[src/rtl/xadc_drp_writer.sv]
// DRP write initiator: one register write per request, optional read-back verify, drdy timeout.
// Latency: accept c0, den c1, resp_valid one cycle after the accepted drdy (or after timeout).
// Backpressure: req_ready only in IDLE; the response is a single pulse with no backpressure.
module xadc_drp_writer #(
    parameter int unsigned TIMEOUT     = 255,
    parameter logic [15:0] VERIFY_MASK = 16'hFFFF
) (
    input  logic        clk,
    input  logic        rstn,
    input  logic        req_valid,
    output logic        req_ready,
    input  logic [6:0]  req_addr,
    input  logic [15:0] req_data,
    input  logic        req_verify,
    output logic        den,
    output logic        dwe,
    output logic [6:0]  daddr,
    output logic [15:0] di,
    input  logic [15:0] do_in,
    input  logic        drdy,
    output logic        busy,
    output logic        resp_valid,
    output logic [1:0]  resp_status,
    output logic [15:0] resp_rdata
);

    typedef enum logic [2:0] {
        S_IDLE    = 3'd0,
        S_WR      = 3'd1,
        S_WR_WAIT = 3'd2,
        S_RD      = 3'd3,
        S_RD_WAIT = 3'd4,
        S_RESP    = 3'd5
    } state_t;

    localparam logic [1:0]  ST_OK       = 2'b00;
    localparam logic [1:0]  ST_TIMEOUT  = 2'b01;
    localparam logic [1:0]  ST_MISMATCH = 2'b10;
    // Compared against the incremented count, so one extra bit avoids wrap at 16'hFFFF.
    localparam logic [16:0] TIMEOUT_L   = 17'(TIMEOUT);

    state_t      state_q, state_d;
    logic [6:0]  addr_q, addr_d;
    logic [15:0] data_q, data_d;
    logic        verify_q, verify_d;
    logic [15:0] cnt_q, cnt_d;
    logic [1:0]  status_q, status_d;
    logic [15:0] rdata_q, rdata_d;

    logic [16:0] cnt_next;
    logic [15:0] cnt_sat;
    logic        limit_hit;
    logic        rd_match;

    // Wait-state bookkeeping: the limit fires on the cycle the counter would reach TIMEOUT.
    always_comb begin
        cnt_next  = {1'b0, cnt_q} + 17'd1;
        cnt_sat   = (&cnt_q) ? cnt_q : cnt_next[15:0];
        limit_hit = (cnt_next >= TIMEOUT_L);
        rd_match  = (((do_in ^ data_q) & VERIFY_MASK) == 16'h0000);
    end

    // Next-state and Moore outputs; drdy is only looked at in the two wait states.
    always_comb begin
        state_d    = state_q;
        addr_d     = addr_q;
        data_d     = data_q;
        verify_d   = verify_q;
        cnt_d      = cnt_q;
        status_d   = status_q;
        rdata_d    = rdata_q;
        req_ready  = 1'b0;
        den        = 1'b0;
        dwe        = 1'b0;
        resp_valid = 1'b0;

        case (state_q)
            S_IDLE: begin
                // Gated by rstn so the port reads 0 while reset is held.
                req_ready = rstn;
                if (req_valid && rstn) begin
                    addr_d   = req_addr;
                    data_d   = req_data;
                    verify_d = req_verify;
                    state_d  = S_WR;
                end
            end
            S_WR: begin
                den     = 1'b1;
                dwe     = 1'b1;
                cnt_d   = 16'h0000;
                state_d = S_WR_WAIT;
            end
            S_WR_WAIT: begin
                cnt_d = cnt_sat;
                if (drdy) begin
                    if (verify_q) begin
                        state_d = S_RD;
                    end else begin
                        status_d = ST_OK;
                        rdata_d  = 16'h0000;
                        state_d  = S_RESP;
                    end
                end else if (limit_hit) begin
                    status_d = ST_TIMEOUT;
                    rdata_d  = 16'h0000;
                    state_d  = S_RESP;
                end
            end
            S_RD: begin
                den     = 1'b1;
                cnt_d   = 16'h0000;
                state_d = S_RD_WAIT;
            end
            S_RD_WAIT: begin
                cnt_d = cnt_sat;
                if (drdy) begin
                    rdata_d  = do_in;
                    status_d = rd_match ? ST_OK : ST_MISMATCH;
                    state_d  = S_RESP;
                end else if (limit_hit) begin
                    status_d = ST_TIMEOUT;
                    rdata_d  = 16'h0000;
                    state_d  = S_RESP;
                end
            end
            S_RESP: begin
                resp_valid = 1'b1;
                state_d    = S_IDLE;
            end
            default: begin
                state_d = S_IDLE;
            end
        endcase
    end

    // State and datapath registers; reset aborts any access in flight.
    always_ff @(posedge clk or negedge rstn) begin
        if (!rstn) begin
            state_q  <= S_IDLE;
            addr_q   <= 7'h00;
            data_q   <= 16'h0000;
            verify_q <= 1'b0;
            cnt_q    <= 16'h0000;
            status_q <= 2'b00;
            rdata_q  <= 16'h0000;
        end else begin
            state_q  <= state_d;
            addr_q   <= addr_d;
            data_q   <= data_d;
            verify_q <= verify_d;
            cnt_q    <= cnt_d;
            status_q <= status_d;
            rdata_q  <= rdata_d;
        end
    end

    assign busy        = (state_q != S_IDLE);
    assign daddr       = addr_q;
    assign di          = data_q;
    assign resp_status = status_q;
    assign resp_rdata  = rdata_q;

endmodule

[config.mk]
export PLATFORM = asap7
export DESIGN_NAME = xadc_drp_writer
export DESIGN_NICKNAME = d
export VERILOG_FILES = /design/src/rtl/xadc_drp_writer.sv
export SDC_FILE = /design/constraint.sdc
export NUM_CORES = 1
export LEC_CHECK = 0
export ABC_CLOCK_PERIOD_IN_PS = 625
export BUFFER_PORTS_ARGS = -buffer_cell BUFx2_ASAP7_75t_R
export CELL_PAD_IN_SITES_DETAIL_PLACEMENT = 1
export CELL_PAD_IN_SITES_GLOBAL_PLACEMENT = 1
export CORE_MARGIN = 1.2
export CORE_UTILIZATION = 43
export CORNER = WC
export DETAILED_ROUTE_END_ITERATION = 10
export GPL_ROUTABILITY_DRIVEN = 1
export PLACE_DENSITY_LB_ADDON = 0.1
export REMOVE_ABC_BUFFERS = 1
export SKIP_CTS_REPAIR_TIMING = 1
export SLEW_MARGIN = 10
export SYNTH_ARGS = -nofsm -noshare
export SYNTH_HDL_FRONTEND = slang
export SYNTH_SLANG_ARGS = --single-unit
[constraint.sdc]
# times in ps, capacitances in fF
create_clock -name clk -period 625 [get_ports clk]
set_input_delay 125 -clock clk [delete_from_list [all_inputs] [get_ports clk]]
set_output_delay 125 -clock clk [all_outputs]
set_load 1 [all_outputs]
==> key figures, run 1 <==
Yosys
  – Post-synthesis cell count: 316
  – Register area share after synthesis: 0.490
  – Cell taking the most area after synthesis: DFFASRHQNx1
  – Synthesized area per cell: 0.149 um^2
  – Yosys reg bits: 61
  – Ys async rst share: 1.00
  – Mapped cell area: 47.2 um^2
  – Yosys top cell area share: 0.490
  – Largest cells by area after synthesis: DFFASRHQNx1, XNOR2x2, AO21x1
  – Ys flop type: DFFASRHQNx1
  – Synth warn: 1
  – Netlist cell types: 35

Global routing
  – Total GRT Usage: 0.0773
  – First-pass GRT wire length: 1.63 mm
  – Number of global-route vias before repair: 3,341
  – Global route overflow: 0
  – Largest net degree at the start of global routing: 50

Route
  – WL M3: 494 um
  – Wire length on M4: 87 um
  – Vias: 3,424
  – M2 wire length: 381 um
  – Routed Antenna Nets: 0
  – Routed length per instance: 1.87 um
  – Post-route DRC: 0
  – Via-per-instance ratio: 6.26
  – First-pass detailed-route iteration total: 4
  – Initial DRC count: 58
  – Final WL: 1.02 mm

Finish
  – Final net count: 510
  – Area growth syn-to-layout: 25.3%
  – Diode count: 0
  – Layout cell share with drive strength beyond 1: 0.346

Worst setup path
  – Crit path cell chain: INVx1 -> NAND2x1 -> INVx1 -> BUFx2
  – CP endpoint: den
  – Crit Path Max Fanout: 7
  – Critical path required time: 500 ps
  – Reg2Reg Launch Point: cnt_q[0]$_DFFE_PN0P_
  – Reg2reg path depth: 6
  – Worst path slowest cell: DFFASRHQNx1
  – R2r endpoint: cnt_q[4]$_DFFE_PN0P_
  – Critical Path End Type: primary output
  – Critical Path Source Type: register
  – Arrival time at the worst endpoint: 441 ps
  – CP Class: reg -> out
  – R2r setup slk: 63 ps
  – Slowest Stage Delay on Critical Path: 128 ps
  – Crit. Startpoint: state_q[0]$_DFFE_PN0P_
  – Cell mode on critical path: INVx1

Timing
  – Clk_skew: 8.63 ps
  – Unrepaired setup endpoints after global routing: no
  – Hold WS: 31.9 ps
  – Period minus WS final: 566 ps
  – Hold Fails Final Rpt: 0
  – Final Max Slew Viols: 0
  – Worst-margin pin slew: 187 ps
  – Period utilization: 0.906
  – Final setup viols: 0
  – Worst rel slew slack: 0.414
  – Final setup TNS: 0 ps
  – Fmax: 1770 MHz

Power and ir drop
  – Sw Share: 0.362
  – Sequential Power Share: 0.385
  – P_leak: 550 nW
  – Psw: 0.138 mW
  – VDD IR max: 2970 uV
  – Clock power frac: 0.166
  – Power per cell area: 6450 nW/um^2
  – Internal: 0.243 mW
  – Combinational share of power: 0.450

Placed design
  – Routability cong.: 0.519
  – # port buffers: 89
  – Post-DP HPWL: 764 um

Floorplan
  – Num rows: 38
  – Core area: 107 um^2
  – Die X: 12.9 um
  – Die area: 166 um^2
  – Initial Utilization: 0.441
  – Io pins: 90
  – Height of the die: 12.9 um

Clocking
  – Clk root buf: BUFx2
  – CTS tree: done
  – Sink Count: 61
  – H-Tree Level Count: 3
  – Clock transition at path regs: 52 ps
  – Clock Tree Buf Depth: 2
  – Clock Latency Late Sink: 95 ps
  – CTS Buf Count: 9

Run status
  – Status: complete, no violations

Min path
  – HP Class: in -> async

Run
  – Max Cap Violations: 0
## per-stage QoR
step,instances,cell area (um^2),util,setup slack (ps),power [mW]
floorplan,361,48.4,-,63.8,0.266
global placement,531,57.6,0.538,86.1,0.320
detailed placement,531,57.6,0.538,72.8,0.322
CTS,547,59.1,0.553,53.7,0.386
global route,547,59.1,0.553,29.1,0.400
finish,547,59.1,0.553,58.7,0.382
## flip-flops by register name, indices dropped and copies added, names as in the netlist
name         cells
cnt_q           16
di              16
resp_rdata      16
daddr            7
state_q          3
resp_status      2
verify_q         1
## placed cells by master (no fill, tap or decap), drive strengths merged
master,instances
DFFASRHQN,61
XOR2,1
XNOR2,20
OA211,4
OAI21,13
AOI21,2
OR5,4
AND2,6
OA31,2
OR3,13
OR2,3
OA22,1
BUF,106
OR4,7
INV,59
AO21,32
NOR2,29
TIEHI,61
AO32,1
AO31,1
AO221,2
AND3,13
NAND2,6
OA21,2
NAND3,1
OAI22,1
AOI211,1
AO22,17
AND4,2
## power by group through the flow
stage | Clock (mW) | Sequential, mW | Combinational, mW
floorplan | 0 | 0.146 | 0.120
global placement | 0 | 0.149 | 0.171
detailed placement | 0 | 0.150 | 0.173
CTS | 0.0646 | 0.147 | 0.174
global route | 0.0679 | 0.150 | 0.182
finish | 0.0632 | 0.147 | 0.172
## cell families after synthesis
logic type | after synthesis | synth area share
AO/OA/AOI/OAI | 79 | 0.194
XOR/XNOR | 21 | 0.0714
buffers and inverters | 70 | 0.0806
flip-flops | 61 | 0.490
other | 1 | 0.000927
AND/OR/NAND/NOR | 84 | 0.163
## how the worst min path moves through the flow
stage / depth (start not counted) / slack [ps] / end
final: 1 / 32 / di[11]$_DFFE_PN0P_
after global routing: 1 / 25 / di[11]$_DFFE_PN0P_
after CTS: 1 / 31 / di[11]$_DFFE_PN0P_
after detailed placement: 1 / 89 / cnt_q[15]$_DFFE_PN0P_
after global placement: 1 / 88 / cnt_q[15]$_DFFE_PN0P_
after floorplan: 1 / 83 / cnt_q[15]$_DFFE_PN0P_
## synth_stat cells (3+ instances only)
| library cell | instances |
|---|---|
| DFFASRHQNx1 | 61 |
| INVx1 | 55 |
| AO21x1 | 31 |
| NOR2x1 | 29 |
| XNOR2x2 | 20 |
| AND3x1 | 13 |
| OAI21x1 | 13 |
| OR3x1 | 13 |
| AO22x2 | 10 |
| BUFx2 | 10 |
| AO22x1 | 7 |
| AND2x2 | 6 |
| NAND2x1 | 6 |
| OR4x1 | 6 |
| BUFx6f | 4 |
| OA211x2 | 4 |
| OR2x2 | 3 |
| OR5x1 | 3 |
## layout make-up
cell class | instances | area, um^2
clock buffers | 12 | 1.24
clock inverters | 4 | 0.335
fillers | 815 | 47.8
inverters | 55 | 2.41
multi-input cells | 184 | 20.2
flip-flops and latches | 61 | 23.1
well taps | 76 | 2.22
tie cells | 61 | 2.67
repair buffers | 94 | 6.93
## routing by layer
metal | global-route usage | vias to the layer above | share of wire
M1 | - | 1288 | -
M2 | 0.169 | 1890 | 0.37
M3 | 0.152 | 182 | 0.48
M4 | 0.0246 | 64 | 0.085
M5 | 0.0352 | 0 | 0.058
M6 | 0 | 0 | 0
M7 | 0 | - | 0
## worst max-delay path: cells and delay by family, from the launching register on
kind          cells  cell delay (ps)
buf+inv           3              160
simple gates      1               57
flops             1              128
(Power assumes the default switching activity.)
==> run 2, diff against run 1 <==
--- a/config.mk
+++ b/config.mk
@@ -14,9 +14,9 @@
 export CORNER = WC
 export DETAILED_ROUTE_END_ITERATION = 10
 export GPL_ROUTABILITY_DRIVEN = 1
-export PLACE_DENSITY_LB_ADDON = 0.1
+export MAX_ROUTING_LAYER = M5
+export PLACE_DENSITY = 0.91
 export REMOVE_ABC_BUFFERS = 1
-export SKIP_CTS_REPAIR_TIMING = 1
 export SLEW_MARGIN = 10
 export SYNTH_ARGS = -nofsm -noshare
 export SYNTH_HDL_FRONTEND = slang
==> key figures, run 2 (synthesis gave the netlist of run 1 again) <==
Clocking
  – # Post-CTS Setup Buffers: 0
  – Clock Tree Buf Depth: 2
  – H-Tree Level Count: 3
  – Sink Count: 61
  – CTS tree: done
  – CTS Buf Count: 9
  – Clk root buf: BUFx2
  – Cts repair resizes: 0
  – Clock Latency Late Sink: 98 ps
  – # hold bufs at CTS: 0
  – Clock transition at path regs: 58 ps

Route
  – Vias: 3,429
  – Routed Antenna Nets: 0
  – Post-route DRC: 0
  – Initial DRC count: 67
  – Via-per-instance ratio: 6.28
  – Final WL: 1.02 mm
  – First-pass detailed-route iteration total: 4
  – Routed length per instance: 1.87 um

Floorplan
  – Io pins: 90
  – Initial Utilization: 0.441
  – Height of the die: 12.9 um
  – Num rows: 38
  – Die area: 166 um^2
  – Die X: 12.9 um
  – Core area: 107 um^2

Timing
  – Clk_skew: 9.40 ps
  – Hold WS: 19.3 ps
  – Unrepaired setup endpoints after global routing: no
  – Final Max Slew Viols: 0
  – Period minus WS final: 561 ps
  – Final setup TNS: 0 ps
  – Hold Fails Final Rpt: 0
  – Worst rel slew slack: 0.358
  – Worst-margin pin slew: 205 ps
  – Fmax: 1780 MHz
  – Final setup viols: 0
  – Period utilization: 0.898

Finish
  – Post-route cell area: 58.9 um^2
  – Area growth syn-to-layout: 24.8%
  – Layout cell share with drive strength beyond 1: 0.345
  – Commonest non-fill, non-tap cells in the layout: BUFx2, DFFASRHQNx1, TIEHIx1
  – Post-Layout Cell Count: 546
  – Final net count: 509
  – Most common cell after layout, fill and taps aside: BUFx2
  – Diode count: 0

Power and ir drop
  – Power per cell area: 6390 nW/um^2
  – VDD IR max: 2940 uV
  – P_leak: 545 nW
  – Total Power: 0.376 mW

Worst setup path
  – Reg2Reg Launch Point: cnt_q[0]$_DFFE_PN0P_
  – Worst Path Buf+Inv: 3
  – Critical Path End Type: primary output
  – Critical path required time: 500 ps
  – Arrival time at the worst endpoint: 436 ps
  – Slowest Stage Delay on Critical Path: 130 ps
  – Worst path slowest cell: DFFASRHQNx1
  – Crit path cell chain: INVx1 -> NAND2x1 -> INVx1 -> BUFx2
  – Cell mode on critical path: INVx1
  – Crit Path Max Fanout: 7
  – Reg2reg path depth: 6
  – Critical Path Source Type: register
  – Crit-path leading delay family: buffers and inverters
  – R2r setup slk: 71 ps
  – R2r endpoint: cnt_q[6]$_DFFE_PN0P_
  – CP Class: reg -> out

Placed design
  – DP Area: 57.5 um^2
  – Placed cell count: 530
  – Post-DP HPWL: 790 um
  – # port buffers: 89
  – Routability cong.: 0.556

Global routing
  – First-pass GRT wire length: 1.64 mm
  – Global route overflow: 0
  – Largest net degree at the start of global routing: 50
  – Number of global-route vias before repair: 3,301
  – Total GRT Usage: 0.0999

Run
  – Max Cap Violations: 0

Min path
  – HP Class: in -> async

Run status
  – Status: complete, no violations
-- run 2: cell types whose count changed in the layout (fill, tap and decap cells not counted), sizes merged --
cell,change
BUF,-3
INV,+2
-- run 2: worst reg2reg max path, delay by kind of cell, from the launching register on --
kind,cells,stage delay [ps]
AND/OR/NAND/NOR,2,194
AO/OA/AOI/OAI,3,151
flip-flops,1,125
buffers and inverters,1,81
-- run 2: through the flow --
| stage | utilization | worst slack [ps] |
|---|---|---|
| finish | 0.551 | 63.8 |
| global route | 0.551 | 44.4 |
| CTS | 0.551 | 63.8 |
| detailed placement | 0.538 | 82.8 |
| global placement | 0.538 | 101 |
| floorplan | - | 63.8 |
-- run 2: how the worst max path moves through the flow --
stage | start | endpoint | cells after the start
after floorplan | state_q[2]$_DFFE_PN0P_ | daddr[0]$_DFFE_PN0P_ | 4
after global placement | cnt_q[0]$_DFFE_PN0P_ | cnt_q[6]$_DFFE_PN0P_ | 5
after detailed placement | cnt_q[0]$_DFFE_PN0P_ | cnt_q[6]$_DFFE_PN0P_ | 6
after CTS | state_q[0]$_DFFE_PN0P_ | den | 4
after global routing | state_q[0]$_DFFE_PN0P_ | den | 4
final | state_q[0]$_DFFE_PN0P_ | den | 4
-- run 2: routing by layer --
metal | GRT usage | wire (um) | vias to the layer above
M7 | - | 0 | -
M6 | - | 0 | 0
M5 | 0.0258 | 46 | 0
M4 | 0.0221 | 96 | 51
M3 | 0.146 | 472 | 209
M2 | 0.183 | 406 | 1883
M1 | - | - | 1286
-- run 2: report_power, final --
group          internal (mW)  switching, mW  total, mW
sequential             0.121         0.0254      0.147
combinational         0.0929         0.0778      0.171
clock                 0.0211         0.0371     0.0582
-- run 2: final cells by class --
class / instances / area, um^2
Clock buffer: 10 / 0.860
Clock inverter: 6 / 0.554
Fill cell: 775 / 48.0
Inverter: 55 / 2.41
Multi-Input combinational cell: 184 / 20.2
Sequential cell: 61 / 23.1
Tap cell: 76 / 2.22
Tie cell: 61 / 2.67
Timing Repair Buffer: 93 / 6.85
==> run 3, diff against run 2 <==
==> constraint.sdc (replaced) <==
# times in ps, capacitances in fF
create_clock -name clk -period 625 [get_ports clk]
set_input_delay 93.75 -clock clk [delete_from_list [all_inputs] [get_ports clk]]
set_output_delay 93.75 -clock clk [all_outputs]
set_load 1 [all_outputs]
==> key figures, run 3 (synthesis gave the netlist of run 1 again) <==
Global routing
  – Number of global-route vias before repair: 3,344
  – First-pass GRT wire length: 1.65 mm
  – Global route overflow: 0
  – Total GRT Usage: 0.101
  – Largest net degree at the start of global routing: 50

Floorplan
  – Core area: 107 um^2
  – Io pins: 90
  – Die X: 12.9 um
  – Height of the die: 12.9 um
  – Initial Utilization: 0.441
  – Num rows: 38
  – Die area: 166 um^2

Clocking
  – Clk root buf: BUFx2
  – # hold bufs at CTS: 1
  – Clock Tree Buf Depth: 2
  – Cts repair resizes: 0
  – CTS Buf Count: 9
  – Clock transition at path regs: 53 ps
  – H-Tree Level Count: 3
  – Sink Count: 61
  – Clock Latency Late Sink: 95 ps
  – # Post-CTS Setup Buffers: 0
  – CTS tree: done

Timing
  – Final setup viols: 0
  – Worst-margin pin slew: 224 ps
  – Unrepaired setup endpoints after global routing: no
  – Fmax: 1810 MHz
  – Final Max Slew Viols: 0
  – Hold Fails Final Rpt: 0
  – Period utilization: 0.886
  – PnR worst setup slack: 71.5 ps
  – Clk_skew: 9.66 ps
  – Period minus WS final: 554 ps
  – Worst rel slew slack: 0.301
  – Final setup TNS: 0 ps

Run status
  – Status: complete, no violations

Route
  – Vias: 3,459
  – Routed Antenna Nets: 0
  – First-pass detailed-route iteration total: 4
  – WL M3: 474 um
  – Wire length on M4: 111 um
  – M2 wire length: 392 um
  – Final WL: 1.03 mm
  – Via-per-instance ratio: 6.32
  – Post-route DRC: 0
  – Initial DRC count: 60
  – Routed length per instance: 1.88 um

Worst setup path
  – Cell mode on critical path: OAI21x1
  – Crit-path leading delay family: simple AND/OR/NAND/NOR gates
  – Critical Path Source Type: register
  – Crit path cell chain: OR4x1 -> OR3x1 -> OAI21x1 -> BUFx2 -> OAI21x1 -> AOI21x1
  – Slowest Stage Delay on Critical Path: 124 ps
  – Critical Path End Type: register
  – Worst path slowest cell: DFFASRHQNx1
  – Critical path required time: 689 ps
  – CP Class: reg -> reg
  – Crit Path Max Fanout: 12
  – Worst Path Buf+Inv: 1
  – Arrival time at the worst endpoint: 617 ps

Run
  – Max Cap Violations: 0

Finish
  – Final net count: 510
  – Most common cell after layout, fill and taps aside: BUFx2
  – Layout cell share with drive strength beyond 1: 0.346
  – Filler Cells Inserted: 752
  – Commonest non-fill, non-tap cells in the layout: BUFx2, DFFASRHQNx1, TIEHIx1
  – Diode count: 0
  – Area growth syn-to-layout: 25.5%

Placed design
  – Routability cong.: 0.557
  – Post-DP HPWL: 801 um
  – # port buffers: 89
  – Worst slack at placement: 82.1 ps

Power and ir drop
  – P_leak: 552 nW
  – Power per cell area: 6510 nW/um^2
  – VDD IR max: 3130 uV
  – Total Power: 0.386 mW

Min path
  – HP Class: in -> reg
## run 3: worst paths after layout
path                                  startpoint  cells past startpoint                         end  slack (ps)
hold reg to reg            cnt_q[15]$_DFFE_PN0P_                      1       cnt_q[15]$_DFFE_PN0P_          87
min in group asynchronous                   rstn                      2   resp_rdata[2]$_DFFE_PN0P_          23
hold / removal                       req_data[1]                      2           di[1]$_DFFE_PN0P_          20
setup / recovery            cnt_q[0]$_DFFE_PN0P_                      6        cnt_q[3]$_DFFE_PN0P_          71
setup reg to reg            cnt_q[0]$_DFFE_PN0P_                      6        cnt_q[3]$_DFFE_PN0P_          71
max in group asynchronous                   rstn                      3  resp_status[1]$_DFFE_PN0P_         437
## run 3: metrics by stage
step / instance area, um^2 / std cells / utilization / hold slack, ps
6_report: 59.3 / 547 / 0.554 / 19.6
5_1_grt: 59.3 / 547 / 0.554 / 7.63
4_1_cts: 59.3 / 547 / 0.554 / 16.2
3_5_place_dp: 57.5 / 530 / 0.537 / 89.8
3_3_place_gp: 57.5 / 530 / 0.537 / 87.5
2_1_floorplan: 48.4 / 361 / - / 65.5
## run 3: metal layers
layer / part of all wire / vias to the layer above / global-route usage
M1: - / 1288 / -
M2: 0.38 / 1892 / 0.174
M3: 0.46 / 224 / 0.152
M4: 0.11 / 55 / 0.0250
M5: 0.050 / 0 / 0.0270
M6: 0 / 0 / -
M7: 0 / - / -
## run 3: final cells by class
type                       instances  area, um^2  share of cell area
tap                               76        2.22              0.0374
tie                               61        2.67              0.0450
timing repair buffer              94        6.90               0.116
inverter                          55        2.41              0.0406
clock buffer                      13        1.44              0.0244
multi-input combinational        184        20.2               0.341
sequential                        61        23.1               0.390
clock inverter                     3       0.277             0.00468
## run 3: where the power goes
| part | internal, mW | leakage (nW) | switching (mW) | total (mW) |
|---|---|---|---|---|
| sequential | 0.121 | 131 | 0.0257 | 0.147 |
| clock | 0.0334 | 29.1 | 0.0341 | 0.0675 |
| combinational | 0.0930 | 392 | 0.0777 | 0.171 |
